--- src/rtl/avst_pkg.sv ---
// Shared types and helpers for the Avalon-ST packet FIFO.
// Sink FSM states, drop counter width and Empty field sizing.
package avst_pkg;

  typedef enum logic [1:0] {
    IDLE,
    IN_PKT,
    DISCARD
  } avst_fifo_state_e;

  localparam int DROP_CNT_WIDTH = 16;

  function automatic int empty_width(input int dw, input int sw);
    return (dw / sw > 1) ? $clog2(dw / sw) : 1;
  endfunction

endpackage

--- src/rtl/avst_pkt_fifo_ram.sv ---
// Simple dual-port beat storage for the packet FIFO.
// Synchronous write port, asynchronous read port.
module avst_pkt_fifo_ram #(
  parameter int DEPTH = 16,
  parameter int WIDTH = 38,
  localparam int AW = $clog2(DEPTH)
) (
  input  logic             clk,
  input  logic             we,
  input  logic [AW-1:0]    waddr,
  input  logic [WIDTH-1:0] wdata,
  input  logic [AW-1:0]    raddr,
  output logic [WIDTH-1:0] rdata
);

  logic [WIDTH-1:0] mem_q [DEPTH];

  always_ff @(posedge clk) begin
    if (we) mem_q[waddr] <= wdata;
  end

  assign rdata = mem_q[raddr];

endmodule

--- src/rtl/avst_pkt_fifo.sv ---
// Avalon-ST packet FIFO: cut-through or store-and-forward with
// packet sanitation, show-ahead output register and drop counter.
module avst_pkt_fifo
  import avst_pkg::*;
#(
  parameter int DATA_WIDTH   = 32,
  parameter int SYMBOL_WIDTH = 8,
  parameter int DEPTH        = 16,
  parameter int STORE_FWD    = 0,
  parameter int DROP_ERR     = 1,
  localparam int EW = empty_width(DATA_WIDTH, SYMBOL_WIDTH),
  localparam int PW = $clog2(DEPTH) + 1
) (
  input  logic                      Clk_CI,
  input  logic                      Rst_RBI,
  input  logic [DATA_WIDTH-1:0]     SnkData_DI,
  input  logic                      SnkValid_SI,
  output logic                      SnkReady_SO,
  input  logic                      SnkSop_SI,
  input  logic                      SnkEop_SI,
  input  logic [EW-1:0]             SnkEmpty_SI,
  input  logic                      SnkError_SI,
  output logic [DATA_WIDTH-1:0]     SrcData_DO,
  output logic                      SrcValid_SO,
  input  logic                      SrcReady_SI,
  output logic                      SrcSop_SO,
  output logic                      SrcEop_SO,
  output logic [EW-1:0]             SrcEmpty_SO,
  output logic                      SrcError_SO,
  output logic [PW-1:0]             FillLevel_DO,
  output logic [DROP_CNT_WIDTH-1:0] DropCnt_DO,
  output logic                      Overflow_SO
);

  localparam int AW = PW - 1;
  localparam int BW = DATA_WIDTH + EW + 3;

  logic [PW-1:0] wr_ptr_q, wr_ptr_d;
  logic [PW-1:0] cm_ptr_q, cm_ptr_d;
  logic [PW-1:0] rd_ptr_q, rd_ptr_d;
  avst_fifo_state_e state_q, state_d;
  logic rdy_en_q;
  logic [BW-1:0] out_q, out_d;
  logic vld_q, vld_d;
  logic [DROP_CNT_WIDTH-1:0] drop_q, drop_d;
  logic ovf_q, ovf_d;

  logic [PW-1:0] fill, base;
  logic [AW-1:0] waddr;
  logic [BW-1:0] beat_w, beat_r;
  logic [1:0] drop_inc;
  logic [DROP_CNT_WIDTH:0] drop_sum;
  logic full, acc, we, restart, load;

  assign fill        = wr_ptr_q - rd_ptr_q;
  assign full        = (fill == PW'(DEPTH));
  assign SnkReady_SO = rdy_en_q & (!full | (state_q == DISCARD));
  assign acc         = SnkValid_SI & SnkReady_SO;
  assign beat_w      = {SnkData_DI, SnkEmpty_SI, SnkSop_SI,
                        SnkEop_SI, SnkError_SI};
  assign restart     = (state_q == IN_PKT) & SnkSop_SI;

  avst_pkt_fifo_ram #(
    .DEPTH(DEPTH),
    .WIDTH(BW)
  ) u_ram (
    .clk  (Clk_CI),
    .we   (we),
    .waddr(waddr),
    .wdata(beat_w),
    .raddr(rd_ptr_q[AW-1:0]),
    .rdata(beat_r)
  );

  always_comb begin
    wr_ptr_d = wr_ptr_q;
    cm_ptr_d = cm_ptr_q;
    state_d  = state_q;
    we       = 1'b0;
    base     = SnkSop_SI ? cm_ptr_q : wr_ptr_q;
    waddr    = wr_ptr_q[AW-1:0];
    drop_inc = 2'd0;
    ovf_d    = 1'b0;
    if (STORE_FWD == 0) begin
      if (acc) begin
        we       = 1'b1;
        wr_ptr_d = wr_ptr_q + PW'(1);
      end
      cm_ptr_d = wr_ptr_d;
    end else begin
      unique case (state_q)
        DISCARD: begin
          if (acc && SnkEop_SI) state_d = IDLE;
        end
        default: begin
          // RAM holds nothing but the open packet: it can never complete
          if (state_q == IN_PKT && full && cm_ptr_q == rd_ptr_q) begin
            wr_ptr_d = cm_ptr_q;
            ovf_d    = 1'b1;
            drop_inc = 2'd1;
            state_d  = DISCARD;
          end else if (acc) begin
            if (state_q == IDLE && !SnkSop_SI) begin
              drop_inc = 2'd1;
            end else if (SnkEop_SI && SnkError_SI && DROP_ERR != 0) begin
              wr_ptr_d = cm_ptr_q;
              drop_inc = {1'b0, restart} + 2'd1;
              state_d  = IDLE;
            end else begin
              we       = 1'b1;
              waddr    = base[AW-1:0];
              wr_ptr_d = base + PW'(1);
              drop_inc = {1'b0, restart};
              if (SnkEop_SI) begin
                cm_ptr_d = base + PW'(1);
                state_d  = IDLE;
              end else begin
                state_d  = IN_PKT;
              end
            end
          end
        end
      endcase
    end
  end

  always_comb begin
    drop_sum = {1'b0, drop_q} + {{(DROP_CNT_WIDTH-1){1'b0}}, drop_inc};
    drop_d   = drop_sum[DROP_CNT_WIDTH] ? '1 : drop_sum[DROP_CNT_WIDTH-1:0];
  end

  always_comb begin
    load     = (cm_ptr_q != rd_ptr_q) && (!vld_q || SrcReady_SI);
    rd_ptr_d = rd_ptr_q;
    out_d    = out_q;
    vld_d    = vld_q;
    if (load) begin
      out_d    = beat_r;
      vld_d    = 1'b1;
      rd_ptr_d = rd_ptr_q + PW'(1);
    end else if (SrcReady_SI) begin
      vld_d    = 1'b0;
    end
  end

  always_ff @(posedge Clk_CI or negedge Rst_RBI) begin
    if (!Rst_RBI) begin
      wr_ptr_q <= '0;
      cm_ptr_q <= '0;
      rd_ptr_q <= '0;
      state_q  <= IDLE;
      rdy_en_q <= 1'b0;
      out_q    <= '0;
      vld_q    <= 1'b0;
      drop_q   <= '0;
      ovf_q    <= 1'b0;
    end else begin
      wr_ptr_q <= wr_ptr_d;
      cm_ptr_q <= cm_ptr_d;
      rd_ptr_q <= rd_ptr_d;
      state_q  <= state_d;
      rdy_en_q <= 1'b1;
      out_q    <= out_d;
      vld_q    <= vld_d;
      drop_q   <= drop_d;
      ovf_q    <= ovf_d;
    end
  end

  assign {SrcData_DO, SrcEmpty_SO, SrcSop_SO,
          SrcEop_SO, SrcError_SO} = out_q;
  assign SrcValid_SO  = vld_q;
  assign FillLevel_DO = fill;
  assign DropCnt_DO   = drop_q;
  assign Overflow_SO  = ovf_q;

endmodule

--- config.mk ---
export PLATFORM = asap7
export DESIGN_NAME = avst_pkt_fifo
export DESIGN_NICKNAME = d
export VERILOG_FILES = /design/src/rtl/avst_pkg.sv /design/src/rtl/avst_pkt_fifo_ram.sv /design/src/rtl/avst_pkt_fifo.sv
export SDC_FILE = /design/constraint.sdc
export NUM_CORES = 1
export LEC_CHECK = 0
export BUFFER_PORTS_ARGS = -buffer_cell BUFx2_ASAP7_75t_R
export CORE_MARGIN = 1.5
export CORE_UTILIZATION = 28
export CORNER = BC
export DETAILED_ROUTE_END_ITERATION = 6
export PLACE_DENSITY = 0.48
export SLEW_MARGIN = 0
export SYNTH_ARGS = -nofsm -noshare
export SYNTH_HDL_FRONTEND = slang
export SYNTH_SLANG_ARGS = --single-unit
--- constraint.sdc ---
# times in ps, capacitances in fF
create_clock -name Clk_CI -period 375 [get_ports Clk_CI]
set_clock_uncertainty 10 [all_clocks]
set_input_delay 75 -clock Clk_CI [delete_from_list [all_inputs] [get_ports Clk_CI]]
set_output_delay 75 -clock Clk_CI [all_outputs]
set_load 1 [all_outputs]
# Yosys cells after proc, flatten, opt, wreduce, memory -nomap -nowiden
# Memories as Yosys holds them, arrays and structs flattened. A register that Yosys moved wholly into a read port is not among the register bits.
# Index checks and enable logic that the tools add are counted.
# word_totals
in_bits	41
output_inout_bits	61
register_bits	12
word_cells	24
memories	1
ramBits	592
# op_classes
muxes	6
bitwise	2
reduce_logical	6
eq_ne	2
add_sub_neg	3
# memory_table
name	depth	word_bits	read_ports	rd_ports_with_merged_regs	wr	line	rtl
u_ram.mem_q	16	37	1	1	1	avst_pkt_fifo_ram.sv:16	logic [WIDTH-1:0] mem_q [DEPTH];
# ops
cell	n
adder 5 x 1 -> 5 bit (second input constant)	2
== test 5 bit (second input constant)	1
2-to-1 mux 1 bit	5
2-to-1 mux 5 bit	1
!= test 5 bit	1
subtractor 5 bit	1
logical NOT 1 bit	3
bitwise AND 1 bit	2
nonzero test 2 bit	1
logical AND 1 bit	1
logical OR 1 bit	1

# Logic depth before layout (Yosys ltp)
# Gate-level depths: netlist of run 1.
# logic_depth
word_depth	8
depth_mapped	14
ltp_nobuf	9

# Modules after synthesis
# Synthesis of run 1 repeated with hierarchy kept, for this count alone.
# unflattened
hier_cells	3357
area_unflattened_um2	436.846
# by_module_without_submodules
mod	cells_each	seq_area_each_um2	area_per_inst_um2	n_inst
avst_pkt_fifo_ram	3084	172.627	398.530	1
avst_pkt_fifo	273	18.575	38.316	1

# Worst setup path before layout of run 1
# No wires, ideal clock.
# synth_timing
path_kind	reg-to-output
startpoint	register rd_ptr_q[0]
endpoint	output SnkReady_SO
required_ps	290.0
t_arrival_ps	289.8
path_stages_with_launch	12
n_path_buf	3
path_slack_ps	0.2
path_cell_list	DFFASRHQNx1 > INVx1 > BUFx2 > BUFx2 > AND2x2 > FAx1 > AND2x2 > AO221x1 > AO22x2 > NOR2x1 > NOR2x1 > BUFx2
# synth_between
elab_chain_len	4
# synth_lines
element	line	rtl
start, declared	avst_pkt_fifo.sv:40	logic [PW-1:0] rd_ptr_q, rd_ptr_d;
start signal, assigned	avst_pkt_fifo.sv:160	rd_ptr_q <= rd_ptr_d;
subtractor 5 bit	avst_pkt_fifo.sv:55	assign fill = wr_ptr_q - rd_ptr_q;
== test 5 bit	avst_pkt_fifo.sv:56	assign full = (fill == PW'(DEPTH));
logical NOT 1 bit	avst_pkt_fifo.sv:57	assign SnkReady_SO = rdy_en_q & (!full | (state_q == DISCARD));
bitwise AND 1 bit	avst_pkt_fifo.sv:57	
end, declared	avst_pkt_fifo.sv:18	output logic SnkReady_SO,
# No other way between the ends.

# Worst setup path after layout of run 1
# Same ends and word-level chain as after synthesis.

==> results of run 1 <==
flip-flops by register name, summed over array words and instances, names as in the netlist:
| register | count |
|---|---|
| out_q | 37 |
| cm_ptr_q | 5 |
| SrcValid_SO | 1 |
| rd_ptr_q | 5 |
| u_ram.mem_q | 592 |
| rdy_en_q | 1 |
cell type report:
cell class,instances,area share [%]
timing repair buffer,193,3.95
clock buffer,56,2.93
tap,371,2.32
tie,67,0.629
inverter,600,5.64
sequential,641,41.0
clock inverter,6,0.150
multi-input combinational,2082,43.3
power by group through the flow:
| stage | Clock [uW] | Sequential, uW | Combinational [uW] |
|---|---|---|---|
| floorplan | 0 | 5470 | 5670 |
| global placement | 0 | 5570 | 6450 |
| detailed placement | 0 | 5570 | 6450 |
| CTS | 1990 | 5480 | 6510 |
| global route | 2060 | 5540 | 6820 |
| finish | 1980 | 5470 | 6540 |
timing repair:
action	4_1_cts	5_1_grt
resized for setup	4	0
endpoints found under the hold margin	4	0
hold buffers	1	0
endpoints found under the setup margin	2	2
setup buffers	7	1
pin swaps	3	2
cells in the final DEF, fill, tap and decap left out, types with 2 or more instances in the layout:
cell,synthesis,layout
BUFx24_ASAP7_75t_R,0,2
OA211x2_ASAP7_75t_R,113,113
BUFx6f_ASAP7_75t_R,10,35
OR4x1_ASAP7_75t_R,45,45
DFFASRHQNx1_ASAP7_75t_R,49,49
AO32x1_ASAP7_75t_R,29,29
NOR2x1_ASAP7_75t_R,6,2
AO221x1_ASAP7_75t_R,31,31
INVx1_ASAP7_75t_R,599,598
INVx3_ASAP7_75t_R,1,6
AO21x2_ASAP7_75t_R,298,298
AND3x1_ASAP7_75t_R,529,529
NAND2x2_ASAP7_75t_R,13,13
OR2x2_ASAP7_75t_R,86,86
BUFx16f_ASAP7_75t_R,0,32
OA21x2_ASAP7_75t_R,9,9
TIEHIx1_ASAP7_75t_R,1,50
XOR2x2_ASAP7_75t_R,7,7
BUFx3_ASAP7_75t_R,33,72
BUFx4f_ASAP7_75t_R,3,7
AND2x2_ASAP7_75t_R,254,250
DFFHQNx1_ASAP7_75t_R,592,592
AND2x4_ASAP7_75t_R,1,5
AOI21x1_ASAP7_75t_R,81,81
NOR2x2_ASAP7_75t_R,0,4
AO22x1_ASAP7_75t_R,85,85
BUFx12_ASAP7_75t_R,0,5
TIELOx1_ASAP7_75t_R,1,17
OAI21x1_ASAP7_75t_R,2,2
OR3x1_ASAP7_75t_R,4,4
BUFx8_ASAP7_75t_R,0,5
XNOR2x2_ASAP7_75t_R,6,6
AO21x1_ASAP7_75t_R,472,472
BUFx2_ASAP7_75t_R,272,90
MAJx2_ASAP7_75t_R,2,2
NAND2x1_ASAP7_75t_R,3,3
worst max-delay path: stages, from the launching register on:
cell and delay [ps]:
DFFASRHQNx1_ASAP7_75t_R 49, INVx3_ASAP7_75t_R 8, AND2x4_ASAP7_75t_R 15, FAx1_ASAP7_75t_R 27, BUFx3_ASAP7_75t_R 20, NOR2x1_ASAP7_75t_R 6
AO221x1_ASAP7_75t_R 24, AO22x2_ASAP7_75t_R 22, NOR2x2_ASAP7_75t_R 11, NOR2x2_ASAP7_75t_R 15, BUFx3_ASAP7_75t_R 18
Yosys cell counts, types with 2 or more instances:
library cell             number  area, sq um
INVx1_ASAP7_75t_R           599         26.2
DFFHQNx1_ASAP7_75t_R        592          173
AND3x1_ASAP7_75t_R          529         46.3
AO21x1_ASAP7_75t_R          472         41.3
AO21x2_ASAP7_75t_R          298         30.4
BUFx2_ASAP7_75t_R           272         19.8
AND2x2_ASAP7_75t_R          254         22.2
OA211x2_ASAP7_75t_R         113         13.2
OR2x2_ASAP7_75t_R            86         7.52
AO22x1_ASAP7_75t_R           85         11.2
AOI21x1_ASAP7_75t_R          81         9.45
DFFASRHQNx1_ASAP7_75t_R      49         18.6
OR4x1_ASAP7_75t_R            45         4.59
BUFx12f_ASAP7_75t_R          36         9.45
BUFx3_ASAP7_75t_R            33         2.89
AO221x1_ASAP7_75t_R          31         4.52
AO32x1_ASAP7_75t_R           29         3.38
NAND2x2_ASAP7_75t_R          13         1.90
BUFx6f_ASAP7_75t_R           10         1.46
OA21x2_ASAP7_75t_R            9        0.919
XOR2x2_ASAP7_75t_R            7         1.12
NOR2x1_ASAP7_75t_R            6        0.525
XNOR2x2_ASAP7_75t_R           6        0.962
OR3x1_ASAP7_75t_R             4        0.350
BUFx4f_ASAP7_75t_R            3        0.350
NAND2x1_ASAP7_75t_R           3        0.262
MAJx2_ASAP7_75t_R             2        0.262
OAI21x1_ASAP7_75t_R           2        0.233
path summary, 6_finish.rpt:
| kind | to | slack (ps) | depth (start not counted) | start |
|---|---|---|---|---|
| worst max-delay path | SnkReady_SO | -3 | 10 | rd_ptr_q[0] |
| worst min-delay path | out_q[26] | 8 | 2 | Rst_RBI |
| worst max register to register | out_q[18] | 3 | 9 | rd_ptr_q[0] |
| worst min register to register | out_q[29] | 30 | 1 | out_q[29] |
| max in group asynchronous | out_q[34] | 271 | 3 | Rst_RBI |
| min in group Clk_CI | SrcValid_SO | 9 | 3 | SrcReady_SI |
stage by stage:
step	cell area, sq um	setup WS, ps	TNS (ps)
CTS	466	-9.76	-15.5
floorplan	456	0.241	0
finish	466	-3.44	-3.44
global placement	451	30.8	0
global route	466	-17.4	-29.5
detailed placement	451	29.9	0
layer usage:
layer / share of wire, % / wire length, um / vias up
M2: 44 / 5810 / 18800
M1: - / - / 12000
M7: 0 / 0 / -
M3: 47 / 6260 / 1587
M6: 0 / 0 / 0
M5: 2.1 / 275 / 2
M4: 6.9 / 912 / 149
logic make-up after synthesis:
logic type | Yosys count | share of synthesized area (%)
DFF | 641 | 42.2
xor gates and xnor gates | 14 | 0.499
buffers and inverters | 954 | 13.3
AOI/OAI and AO/OA | 1121 | 25.3
other | 2 | 0.0193
and+or+nand+nor | 944 | 18.6
adders and majority gates | 3 | 0.103
==> impl_summary.log, run 1 <==
[metrics] worst-skew pair later-pin latency: 75 ps
[metrics] Syn Area/Cell: between 0.1 and 0.15 sq um
[metrics] Worst EP arrival: 293 ps
[metrics] number of synthesis warnings: 1
[metrics] sort of element at the start of the critical path: register
[metrics] Die Width: 43.2 um
[metrics] crit share post-route: 101%
[metrics] Setup Viol. Count Final: 1
[metrics] number of ports placed on the die boundary: 102
[metrics] Max-Cap Viols: 0
[metrics] cell count after placement: 3945
[metrics] minimum period implied by the final worst setup slack: 378 ps
[metrics] Tightest Hold Check Type: in -> async
[metrics] number of library cell types mapped by synthesis: 38
[metrics] ratio of routed vias to standard cells: 8.09
[metrics] number of buffers added by the clock tree synthesis step: 35
[metrics] flops & latches, synth: around 640
[metrics] worst setup path category: reg -> out
[metrics] Hold Violations, Final: 0
[metrics] DRC violations left: 0
[metrics] area of combinational cells with multiple inputs: approximately 200 sq um
[metrics] area of the die: 1870 sq um
[metrics] post-synthesis async set-or-reset flop share: 7.64%
[metrics] net switching power: 4800 uW
[metrics] power density relative to cell area: 30000 nW/um^2
[metrics] Core Box Area: 1610 sq um
[metrics] site row count: ~150
[metrics] Post-DP HPWL: 7.37 mm
[metrics] final routed wire length divided by cell count: 3.30 um
[metrics] part of the total power dissipated in combinational logic: 46.8%
[metrics] global-route M4 utilization: 1.48%
[metrics] gr busiest metal: M2
[metrics] sw frac: 34.3%
[metrics] result of the run: finished, violations left
[metrics] CP required: 290 ps
[metrics] M3 usage: 16.4%
[metrics] Seq. cell area: 191 sq um
[metrics] Tot Pwr: 14000 uW
[metrics] GR Layer Usage M2: between 20% and 30%
[metrics] Final Non-Filler Cells: 4016
[metrics] Inserted Diodes: 0
[metrics] number of sinks driven by the clock tree: 641
[metrics] slew of the pin with the lowest slew margin: 242 ps
[metrics] Mapped Cells: 3679
[metrics] unrepaired setup endpoints after global routing: true
[metrics] first-pass detailed-route iteration total: 4
[metrics] clock tree from TritonCTS: built
[metrics] net total in the final layout: about 3700
[metrics] violated checks: negative setup slack
[metrics] setup slack of the critical path after layout: -3.44 ps
[metrics] total wire length after detailed routing: around 13 mm
[metrics] worst slew margin relative to its limit: 24.3%
[metrics] Critical Path Sink Type: output port
[metrics] initial detailed-routing violation count: 639
[metrics] Max VDD drop: 9.16 mV
[metrics] CTS H-tree lvls: 2
[metrics] part of the total power dissipated in the clock network: about 14%
[metrics] upper clock frequency limit: 2640 MHz
[metrics] top_reg_cell synth: DFFHQNx1_ASAP7_75t_R
[metrics] maximum number of pins on one net before global-route repair: around 120
[metrics] end-of-flow core utilization: just under 30%
[metrics] internal power component: 9190 uW
[metrics] vias in the first global route: 28200
[metrics] vertical die dimension: approximately 43 um
[metrics] netlist area before placement: 453 sq um
[metrics] global-route wire length before repair: 18.7 mm
[metrics] detailed-route via count: 32500
[metrics] clock slew at reported path FFs: between 15 and 20 ps
[metrics] remaining antenna violation count after routing: 0
[metrics] CTS Buffer Depth: 3
[metrics] GR Util All Layers: under 10%
[metrics] final-layout worst hold slack: 8.05 ps
[metrics] total of fill cells in the finished design: 7212
[metrics] leakage power: around 0.29 uW
[metrics] global placer's final weighted congestion: 0.549
[metrics] total gr overflow: 0
[metrics] peak fanout along the critical path: 5
[metrics] number of port buffers: 84
[metrics] final-report max-slew violation count: 0
[metrics] Layout area overhead: 2.86%
[metrics] effective utilization at floorplan: 28.2%
[metrics] sequential share of power: roughly two fifths
[metrics] proportion of synthesized chip area in sequential cells: between 40% and 50%
[metrics] ratio of cells with drive above 1 in the final layout: 28.9%
[metrics] CTS root buf: BUFx8_ASAP7_75t_R
(Power assumes the default switching activity.)
==> run 2: changes to the inputs <==
Settings changed: SLEW_MARGIN 0 to default, SYNTH_HIERARCHICAL from default to 1, SYNTH_MINIMUM_KEEP_SIZE from default to 0.
==> impl_summary.log, run 2 <==
[metrics] vertical die dimension: 42.5 um (was 43.2 um)
[metrics] clock slew at reported path FFs: 18 ps (was 15 ps)
[metrics] most common cell type on the critical path: BUFx6f_ASAP7_75t_R
[metrics] largest register by flop count: u_ram/mem_q (was u_ram.mem_q)
[metrics] detailed-route via count: 27200 (was 32500)
[metrics] Worst EP arrival: 424 ps (was 293 ps)
[metrics] sort of element at the start of the critical path: register (unchanged)
[metrics] Syn Area/Cell: 0.130 sq um (was 0.123 sq um)
[metrics] Hold Violations, Final: 0 (unchanged)
[metrics] CTS root buf: BUFx8_ASAP7_75t_R (unchanged)
[metrics] minimum period implied by the final worst setup slack: 369 ps (was 378 ps)
[metrics] total length of routed M3 wires: 4.66 mm (was 6.26 mm)
[metrics] commonest non-fill, non-tap cells in the layout: DFFHQNx1_ASAP7_75t_R, AO21x1_ASAP7_75t_R, NOR2x1_ASAP7_75t_R (was INVx1_ASAP7_75t_R, DFFHQNx1_ASAP7_75t_R, AND3x1_ASAP7_75t_R)
[metrics] slew of the pin with the lowest slew margin: 197 ps (was 242 ps)
[metrics] Slowest Stage Delay on Critical Path: 57 ps (was 49 ps)
[metrics] number of synthesis warnings: 33 (was 1)
[metrics] setup slack of the critical path after layout: 5.87 ps (was -3.44 ps)
[metrics] number of port buffers: 84 (unchanged)
[metrics] total of fill cells in the finished design: 6969 (was 7212)
[metrics] result of the run: complete, no violations (was finished, violations left)
[metrics] global-route wire length before repair: 14.5 mm (was 18.7 mm)
[metrics] leading registers by flop count: u_ram/mem_q x592, out_q x37 (was u_ram.mem_q x592, out_q x37)
[metrics] CTS Buffer Depth: 3 (unchanged)
[metrics] crit share post-route: 98.4% (was 101%)
[metrics] Final TNS setup: 0 ps (was -3.44 ps)
[metrics] upper clock frequency limit: 2710 MHz (was 2640 MHz)
[metrics] maximum number of pins on one net before global-route repair: 88 (was 115)
[metrics] leakage power: 0.279 uW (was 0.285 uW)
[metrics] Critical Path Sink Type: register (was output port)
[metrics] final routed wire length divided by cell count: 2.68 um (was 3.30 um)
[metrics] cell types with the largest area share after synthesis: DFFHQNx1_ASAP7_75t_R, AO21x1_ASAP7_75t_R, NOR2x1_ASAP7_75t_R (was DFFHQNx1_ASAP7_75t_R, AND3x1_ASAP7_75t_R, AO21x1_ASAP7_75t_R)
[metrics] global placer's final weighted congestion: 0.532 (was 0.549)
[metrics] DRC violations left: 0 (unchanged)
[metrics] ordered list of cells on the worst path: INVx3 > BUFx6f > BUFx6f > OA211x2 > OA33x2 > AND2x4 > AND2x2 > AO21x1 (was INVx3 > AND2x4 > FAx1 > BUFx3 > NOR2x1 > AO221x1 > AO22x2 > NOR2x2 > NOR2x2 > BUFx3)
[metrics] Post-DP HPWL: 6.03 mm (was 7.37 mm)
[metrics] remaining antenna violation count after routing: 0 (unchanged)
[metrics] Setup Viol. Count Final: 0 (was 1)
[metrics] most frequent cell after synthesis: DFFHQNx1_ASAP7_75t_R (was INVx1_ASAP7_75t_R)
[metrics] M4 wire length: 435 um (was 912 um)
[metrics] peak fanout along the critical path: 87 (was 5)
[metrics] ratio of routed vias to standard cells: 7.32 (was 8.09)
[metrics] post-synthesis async set-or-reset flop share: 7.64% (unchanged)
[metrics] area share of the largest cell type after synthesis: 39.5% (was 38.1%)
[metrics] netlist area before placement: 437 sq um (was 453 sq um)
[metrics] library cell with the largest summed area after synthesis: DFFHQNx1_ASAP7_75t_R (unchanged)
[metrics] Largest register FFs: 592 (unchanged)
[metrics] initial detailed-routing violation count: 683 (was 639)
[metrics] Core Box Area: 1550 sq um (was 1610 sq um)
[metrics] Seq. cell area: 191 sq um (unchanged)
[metrics] power density relative to cell area: 27000 nW/um^2 (was 30000 nW/um^2)
[metrics] top_reg_cell synth: DFFHQNx1_ASAP7_75t_R (unchanged)
[metrics] number of ports placed on the die boundary: 102 (unchanged)
[metrics] Mapped Cells: 3357 (was 3679)
[metrics] CP required: 430 ps (was 290 ps)
[metrics] Inserted Diodes: 0 (unchanged)
[metrics] Die Width: 42.5 um (was 43.2 um)
[metrics] vias in the first global route: 23900 (was 28200)
[metrics] clock tree from TritonCTS: built (unchanged)
[metrics] area of combinational cells with multiple inputs: 200 sq um (was 202 sq um)
[metrics] number of sinks driven by the clock tree: 641 (unchanged)
[metrics] site row count: 145 (was 148)
[metrics] effective utilization at floorplan: 28.3% (was 28.2%)
[metrics] number of buffers added by the clock tree synthesis step: 36 (was 35)
[metrics] worst-skew pair later-pin latency: 77 ps (was 75 ps)
[metrics] Max-Cap Viols: 0 (unchanged)
[metrics] top post-synthesis cells by count: DFFHQNx1_ASAP7_75t_R, AO21x1_ASAP7_75t_R, NOR2x1_ASAP7_75t_R (was INVx1_ASAP7_75t_R, DFFHQNx1_ASAP7_75t_R, AND3x1_ASAP7_75t_R)
[metrics] post-route M2 wirelength: 4.66 mm (was 5.81 mm)
[metrics] unrepaired setup endpoints after global routing: false (was true)
[metrics] Max VDD drop: 6.24 mV (was 9.16 mV)
[metrics] GR Util All Layers: 6.40% (was 8.20%)
[metrics] net total in the final layout: 3370 (was 3662)
[metrics] first-pass detailed-route iteration total: 4 (unchanged)
[metrics] flops & latches, synth: 641 (unchanged)
[metrics] ratio of cells with drive above 1 in the final layout: 24.8% (was 28.9%)
[metrics] Layout area overhead: 3.62% (was 2.86%)
[metrics] Setup Slack @ Placement: 35.4 ps (was 29.9 ps)
[metrics] total gr overflow: 0 (unchanged)
[metrics] most common cell after layout, fill and taps aside: DFFHQNx1_ASAP7_75t_R (was INVx1_ASAP7_75t_R)
[metrics] cell at the slowest stage of the critical path: OA211x2_ASAP7_75t_R (was DFFASRHQNx1_ASAP7_75t_R)
[metrics] area of the die: 1810 sq um (was 1870 sq um)
[metrics] CTS H-tree lvls: 2 (unchanged)
[metrics] Tightest Hold Check Type: in -> async (unchanged)
[metrics] number of library cell types mapped by synthesis: 40 (was 38)
[metrics] total wire length after detailed routing: 9.95 mm (was 13.3 mm)
[metrics] worst setup path category: reg -> reg (was reg -> out)
[metrics] final-report max-slew violation count: 0 (unchanged)
[metrics] proportion of synthesized chip area in sequential cells: 43.8% (was 42.2%)
[metrics] worst slew margin relative to its limit: 38.5% (was 24.3%)
-- run 2: cell count changes in the layout (fill, tap and decap cells not counted), moves of 84 or more --
| cell | before | now |
|---|---|---|
| AO22x1_ASAP7_75t_R | 85 | 1 |
| AND2x2_ASAP7_75t_R | 250 | 42 |
| AO21x2_ASAP7_75t_R | 298 | 11 |
| INVx1_ASAP7_75t_R | 598 | 346 |
| NOR2x1_ASAP7_75t_R | 2 | 521 |
| OA211x2_ASAP7_75t_R | 113 | 301 |
| NAND2x1_ASAP7_75t_R | 3 | 375 |
| AND3x1_ASAP7_75t_R | 529 | 3 |
-- run 2: path summary, 6_finish.rpt --
kind | end | slack (ps) | depth (start not counted) | from
setup / recovery | out_q[7] | 6 | 8 | rd_ptr_q[1]
hold / removal | SrcValid_SO | 4 | 2 | Rst_RBI
setup reg to reg | out_q[7] | 6 | 8 | rd_ptr_q[1]
hold reg to reg | u_ram/mem_q[1][1] | 35 | 2 | u_ram/mem_q[1][1]
max in group asynchronous | out_q[35] | 278 | 3 | Rst_RBI
min in group Clk_CI | SrcValid_SO | 8 | 3 | SrcReady_SI
-- run 2: area by class of cell --
cell class,instances,share of cell area (%)
Multi-Input combinational cell,2051,44.2
Sequential cell,641,42.2
Timing Repair Buffer,178,3.81
Inverter,353,3.44
Clock buffer,54,3.14
Tap cell,363,2.34
Tie cell,67,0.647
Clock inverter,11,0.232
-- run 2: cell families (layout without fill, tap and decap cells) --
kind of cell / after synthesis / count (layout) / synth area share [%]
AO/OA/AOI/OAI: 1023 / 1023 / 23.9
AND/OR/NAND/NOR: 1013 / 1013 / 21.3
buffers and inverters: 663 / 596 / 10.5
flip-flops: 641 / 641 / 43.8
XOR/XNOR: 12 / 12 / 0.447
adder cells (fa/ha/maj): 3 / 3 / 0.107
other: 2 / 67 / 0.0200
-- run 2: report_power, final --
group | leakage, uW | switching [uW] | internal (uW) | total [uW]
registers | 0.0866 | 642 | 4170 | 4810
logic | 0.177 | 2370 | 2990 | 5350
clock network | 0.0148 | 969 | 1080 | 2050
-- run 2: worst max-delay path, delay by kind of cell, from the launching register on --
family | cells | cell delay [ps]
AND/OR/NAND/NOR | 2 | 30
buffers and inverters | 3 | 84
flip-flops | 1 | 57
AO/OA/AOI/OAI | 3 | 104
-- run 2: repair_timing --
| item | 4_1_cts | 5_1_grt |
|---|---|---|
| endpoints found under the setup margin | 2 | 1 |
| hold buffers | 1 | 0 |
| resized for setup | 3 | 0 |
| setup buffers | 5 | 4 |
| endpoints found under the hold margin | 12 | 0 |
| pin swaps | 2 | 1 |
-- run 2: stage by stage --
stage	total power (uW)	std cells	hold slack (ps)	util, %	area, sq um
2_1_floorplan	9730	3422	34.1	-	440
3_3_place_gp	10200	3643	34.9	28.2	436
3_5_place_dp	10200	3643	34.8	28.2	436
4_1_cts	12300	3714	1.24	29.3	452
5_1_grt	12600	3718	2.22	29.3	453
6_report	12200	3718	3.72	29.3	453
-- run 2: layer usage --
metal,up-vias,GRT usage (%),part of all wire [%]
M4,128,1.05,4.4
M7,-,0,0
M3,786,12.7,47
M1,10900,-,-
M6,0,0,0
M2,15400,16.2,47
M5,0,1.04,1.9
==> run 3: changes to the inputs <==
Settings changed: ABC_AREA from default to 1.
==> impl_summary.log, run 3 <==
[metrics] net switching power: 5770 uW (was 3980 uW)
[metrics] post-synthesis async set-or-reset flop share: 7.64% (unchanged)
[metrics] Critical Path Sink Type: register (unchanged)
[metrics] Layout area overhead: 3.74% (was 3.62%)
[metrics] cell types with the largest area share after synthesis: DFFHQNx1_ASAP7_75t_R, NAND2x1_ASAP7_75t_R, OA21x2_ASAP7_75t_R (was DFFHQNx1_ASAP7_75t_R, AO21x1_ASAP7_75t_R, NOR2x1_ASAP7_75t_R)
[metrics] minimum period implied by the final worst setup slack: 360 ps (was 369 ps)
[metrics] number of sinks driven by the clock tree: 641 (unchanged)
[metrics] sink of the worst hold path: u_ram/mem_q[9][5]
[metrics] total of fill cells in the finished design: 7447 (was 6969)
[metrics] number of ports placed on the die boundary: 102 (unchanged)
[metrics] Post-DP HPWL: 6.91 mm (was 6.03 mm)
[metrics] number of library cell types mapped by synthesis: 35 (was 40)
[metrics] ratio of cells with drive above 1 in the final layout: 27.3% (was 24.8%)
[metrics] capture instance of the worst register-to-register path: out_q[12] (was out_q[7])
[metrics] Hold Violations, Final: 0 (unchanged)
[metrics] top post-synthesis cells by count: NAND2x1_ASAP7_75t_R, DFFHQNx1_ASAP7_75t_R, OA21x2_ASAP7_75t_R (was DFFHQNx1_ASAP7_75t_R, AO21x1_ASAP7_75t_R, NOR2x1_ASAP7_75t_R)
[metrics] netlist area before placement: 468 sq um (was 437 sq um)
[metrics] GR Util All Layers: 6.90% (was 6.40%)
[metrics] r2r setup slk: 15 ps (was 6 ps)
[metrics] sort of element at the start of the critical path: register (unchanged)
[metrics] global placer's final weighted congestion: 0.536 (was 0.532)
[metrics] global-route wire length before repair: 16.4 mm (was 14.5 mm)
[metrics] CTS H-tree lvls: 2 (unchanged)
[metrics] final-report max-slew violation count: 0 (unchanged)
[metrics] upper clock frequency limit: 2780 MHz (was 2710 MHz)
[metrics] vertical die dimension: 43.9 um (was 42.5 um)
[metrics] hold path start: SnkData_DI[0]
[metrics] part of the total power dissipated in combinational logic: 48.3% (was 43.8%)
[metrics] Setup Viol. Count Final: 0 (unchanged)
[metrics] initial detailed-routing violation count: 274 (was 683)
[metrics] unrepaired setup endpoints after global routing: true (was false)
[metrics] net total in the final layout: 3513 (was 3370)
[metrics] Inserted Diodes: 0 (unchanged)
[metrics] leading registers by flop count: u_ram/mem_q x592, out_q x37 (unchanged)
[metrics] area of the die: 1920 sq um (was 1810 sq um)
[metrics] CTS root buf: BUFx8_ASAP7_75t_R (unchanged)
[metrics] Mapped Cells: 3477 (was 3357)
[metrics] number of port buffers: 84 (unchanged)
[metrics] commonest non-fill, non-tap cells in the layout: NAND2x1_ASAP7_75t_R, DFFHQNx1_ASAP7_75t_R, OA21x2_ASAP7_75t_R (was DFFHQNx1_ASAP7_75t_R, AO21x1_ASAP7_75t_R, NOR2x1_ASAP7_75t_R)
[metrics] number of buffers added by the clock tree synthesis step: 38 (was 36)
[metrics] worst slew margin relative to its limit: 28.6% (was 38.5%)
[metrics] power density relative to cell area: 30300 nW/um^2 (was 27000 nW/um^2)
[metrics] final routed wire length divided by cell count: 2.90 um (was 2.68 um)
[metrics] flops & latches, synth: 641 (unchanged)
[metrics] Die Width: 43.9 um (was 42.5 um)
[metrics] ratio of routed vias to standard cells: 7.51 (was 7.32)
[metrics] site row count: 150 (was 145)
[metrics] clock tree from TritonCTS: built (unchanged)
[metrics] sw frac: 39.2% (was 32.6%)
[metrics] result of the run: complete, no violations (unchanged)
[metrics] effective utilization at floorplan: 28.3% (about the same)
[metrics] Max-Cap Viols: 0 (unchanged)
[metrics] WHS Path Cells: 2
[metrics] Max VDD drop: 7.19 mV (was 6.24 mV)
[metrics] total gr overflow: 0 (unchanged)
[metrics] CTS Buffer Depth: 3 (unchanged)
[metrics] clock slew at reported path FFs: 15 ps (was 18 ps)
[metrics] internal power component: 8940 uW (was 8240 uW)
[metrics] number of cells traversed by the worst register-to-register path: 10 (was 8)
[metrics] end-of-flow core utilization: 29.3% (about the same)
[metrics] first-pass detailed-route iteration total: 4 (unchanged)
[metrics] proportion of synthesized chip area in sequential cells: 40.9% (was 43.8%)
[metrics] area share of the largest cell type after synthesis: 36.9% (was 39.5%)
[metrics] Worst EP arrival: 409 ps (was 424 ps)
[metrics] most frequent cell after synthesis: NAND2x1_ASAP7_75t_R (was DFFHQNx1_ASAP7_75t_R)
[metrics] Largest register FFs: 592 (unchanged)
[metrics] largest register by flop count: u_ram/mem_q (unchanged)
[metrics] peak fanout along the critical path: 56 (was 87)
[metrics] worst-skew pair later-pin latency: 78 ps (was 77 ps)
[metrics] vias in the first global route: 26300 (was 23900)
[metrics] library cell with the largest summed area after synthesis: DFFHQNx1_ASAP7_75t_R (unchanged)
[metrics] top_reg_cell synth: DFFHQNx1_ASAP7_75t_R (unchanged)
[metrics] Tightest Hold Check Type: in -> reg (was in -> async)
[metrics] DRC violations left: 0 (unchanged)
[metrics] part of the total power dissipated in the clock network: 14.2% (was 16.8%)
[metrics] sequential share of power: 37.6% (was 39.4%)
[metrics] number of synthesis warnings: 33 (unchanged)
[metrics] most common cell after layout, fill and taps aside: NAND2x1_ASAP7_75t_R (was DFFHQNx1_ASAP7_75t_R)
[metrics] maximum number of pins on one net before global-route repair: 57 (was 88)
[metrics] leakage power: 0.293 uW (was 0.279 uW)
[metrics] total wire length after detailed routing: 11.2 mm (was 9.95 mm)
[metrics] remaining antenna violation count after routing: 0 (unchanged)
[metrics] detailed-route via count: 29100 (was 27200)
[metrics] source of the worst register-to-register timing path: rd_ptr_q[1] (unchanged)
[metrics] Core Box Area: 1650 sq um (was 1550 sq um)
[metrics] crit share post-route: 95.9% (was 98.4%)
[metrics] slew of the pin with the lowest slew margin: 228 ps (was 197 ps)
[metrics] worst setup path category: reg -> reg (unchanged)
[metrics] Syn Area/Cell: 0.134 sq um (was 0.130 sq um)
[metrics] CP required: 424 ps (was 430 ps)
[metrics] Tot Pwr: 14700 uW (was 12200 uW)
[run 3: cell count changes after synthesis, sizes merged, moves of 74 or more]
cell / change
NAND2: +507
OA21: +453
AO21: -425
AOI21: +413
NOR2: -402
OA211: -301
INV: -227
OAI21: +178
OA33: -74
[run 3: cell type report]
cell class                      count  area, sq um  share of cell area [%]
Clock buffer                       62         14.8                    3.04
Clock inverter                      7         1.17                   0.240
Inverter                          126         5.90                    1.22
Multi-Input combinational cell   2391          238                    49.2
Sequential cell                   641          191                    39.4
Tap cell                          376         11.0                    2.26
Tie cell                           67         2.93                   0.604
Timing Repair Buffer              206         19.7                    4.06
[run 3: power groups by stage]
| stage | combinational (uW) | sequential, uW | clock [uW] |
|---|---|---|---|
| 5_1_grt | 7480 | 5590 | 2190 |
| 2_1_floorplan | 6350 | 5550 | 0 |
| 4_1_cts | 7130 | 5530 | 2120 |
| 3_5_place_dp | 7110 | 5620 | 0 |
| 3_3_place_gp | 7100 | 5630 | 0 |
| 6_report | 7100 | 5530 | 2080 |
[run 3: metal layers]
layer | track usage, % | vias to the layer above | routed length [um]
M1 | - | 11200 | -
M2 | 17.5 | 17000 | 5210
M3 | 13.9 | 773 | 5360
M4 | 0.972 | 132 | 416
M5 | 1.14 | 0 | 230
M6 | 0 | 0 | 0
M7 | 0 | - | 0
[run 3: repair_timing]
action                                 in CTS  in global routing
gates resized for setup                     0                  3
endpoints found under the hold margin       2                  0
setup buffers                               1                  0
hold buffers                                2                  0
pin swaps                                   1                  0
setup endpoints to repair                   1                 29
[run 3: worst max-delay path: stages (launching register included)]
cell	delay, ps
DFFASRHQNx1_ASAP7_75t_R	48
INVx3_ASAP7_75t_R	12
BUFx6f_ASAP7_75t_R	22
BUFx6f_ASAP7_75t_R	61
NAND2x1_ASAP7_75t_R	26
AOI21x1_ASAP7_75t_R	13
AOI21x1_ASAP7_75t_R	15
NAND2x1_ASAP7_75t_R	10
NAND2x1_ASAP7_75t_R	13
NAND2x1_ASAP7_75t_R	9
OAI21x1_ASAP7_75t_R	8
[run 3: through the flow]
| step | hold WS [ps] | setup slack (ps) | instance area (sq um) | setup TNS, ps | cells |
|---|---|---|---|---|---|
| 4_1_cts | 9.75 | 12.7 | 485 | 0 | 3876 |
| 5_1_grt | 13.4 | -0.0898 | 485 | -0.0898 | 3876 |
| 3_5_place_dp | 28.0 | 12.8 | 469 | 0 | 3804 |
| 3_3_place_gp | 27.9 | 16.4 | 469 | 0 | 3804 |
| 2_1_floorplan | 26.8 | 60.8 | 470 | 0 | 3542 |
| 6_report | 18.2 | 15.3 | 485 | 0 | 3876 |
[run 3: kinds of logic (layout without fill, tap and decap cells)]
| kind of cell | after synthesis | in the layout | share of synthesized area, % |
|---|---|---|---|
| flops | 641 | 641 | 40.9 |
| fa+ha+maj | 2 | 2 | 0.0717 |
| buf+inv | 443 | 401 | 8.14 |
| xor+xnor | 13 | 13 | 0.452 |
| other cells | 2 | 67 | 0.0187 |
| compound gates | 1266 | 1266 | 29.1 |
| simple gates | 1110 | 1110 | 21.3 |
[run 3: worst max path at each step]
stage / from / endpoint / slack [ps] / cells after the start
finish: rd_ptr_q[1] / out_q[12] / 15 / 10
global route: wr_ptr_q[0] / u_ram/mem_q[1][17] / -0.09 / 14
CTS: wr_ptr_q[0] / u_ram/mem_q[10][4] / 13 / 13
detailed placement: wr_ptr_q[0] / u_ram/mem_q[1][17] / 13 / 14
global placement: wr_ptr_q[0] / u_ram/mem_q[10][7] / 16 / 13
floorplan: rd_ptr_q[1] / u_ram/mem_q[7][3] / 61 / 13
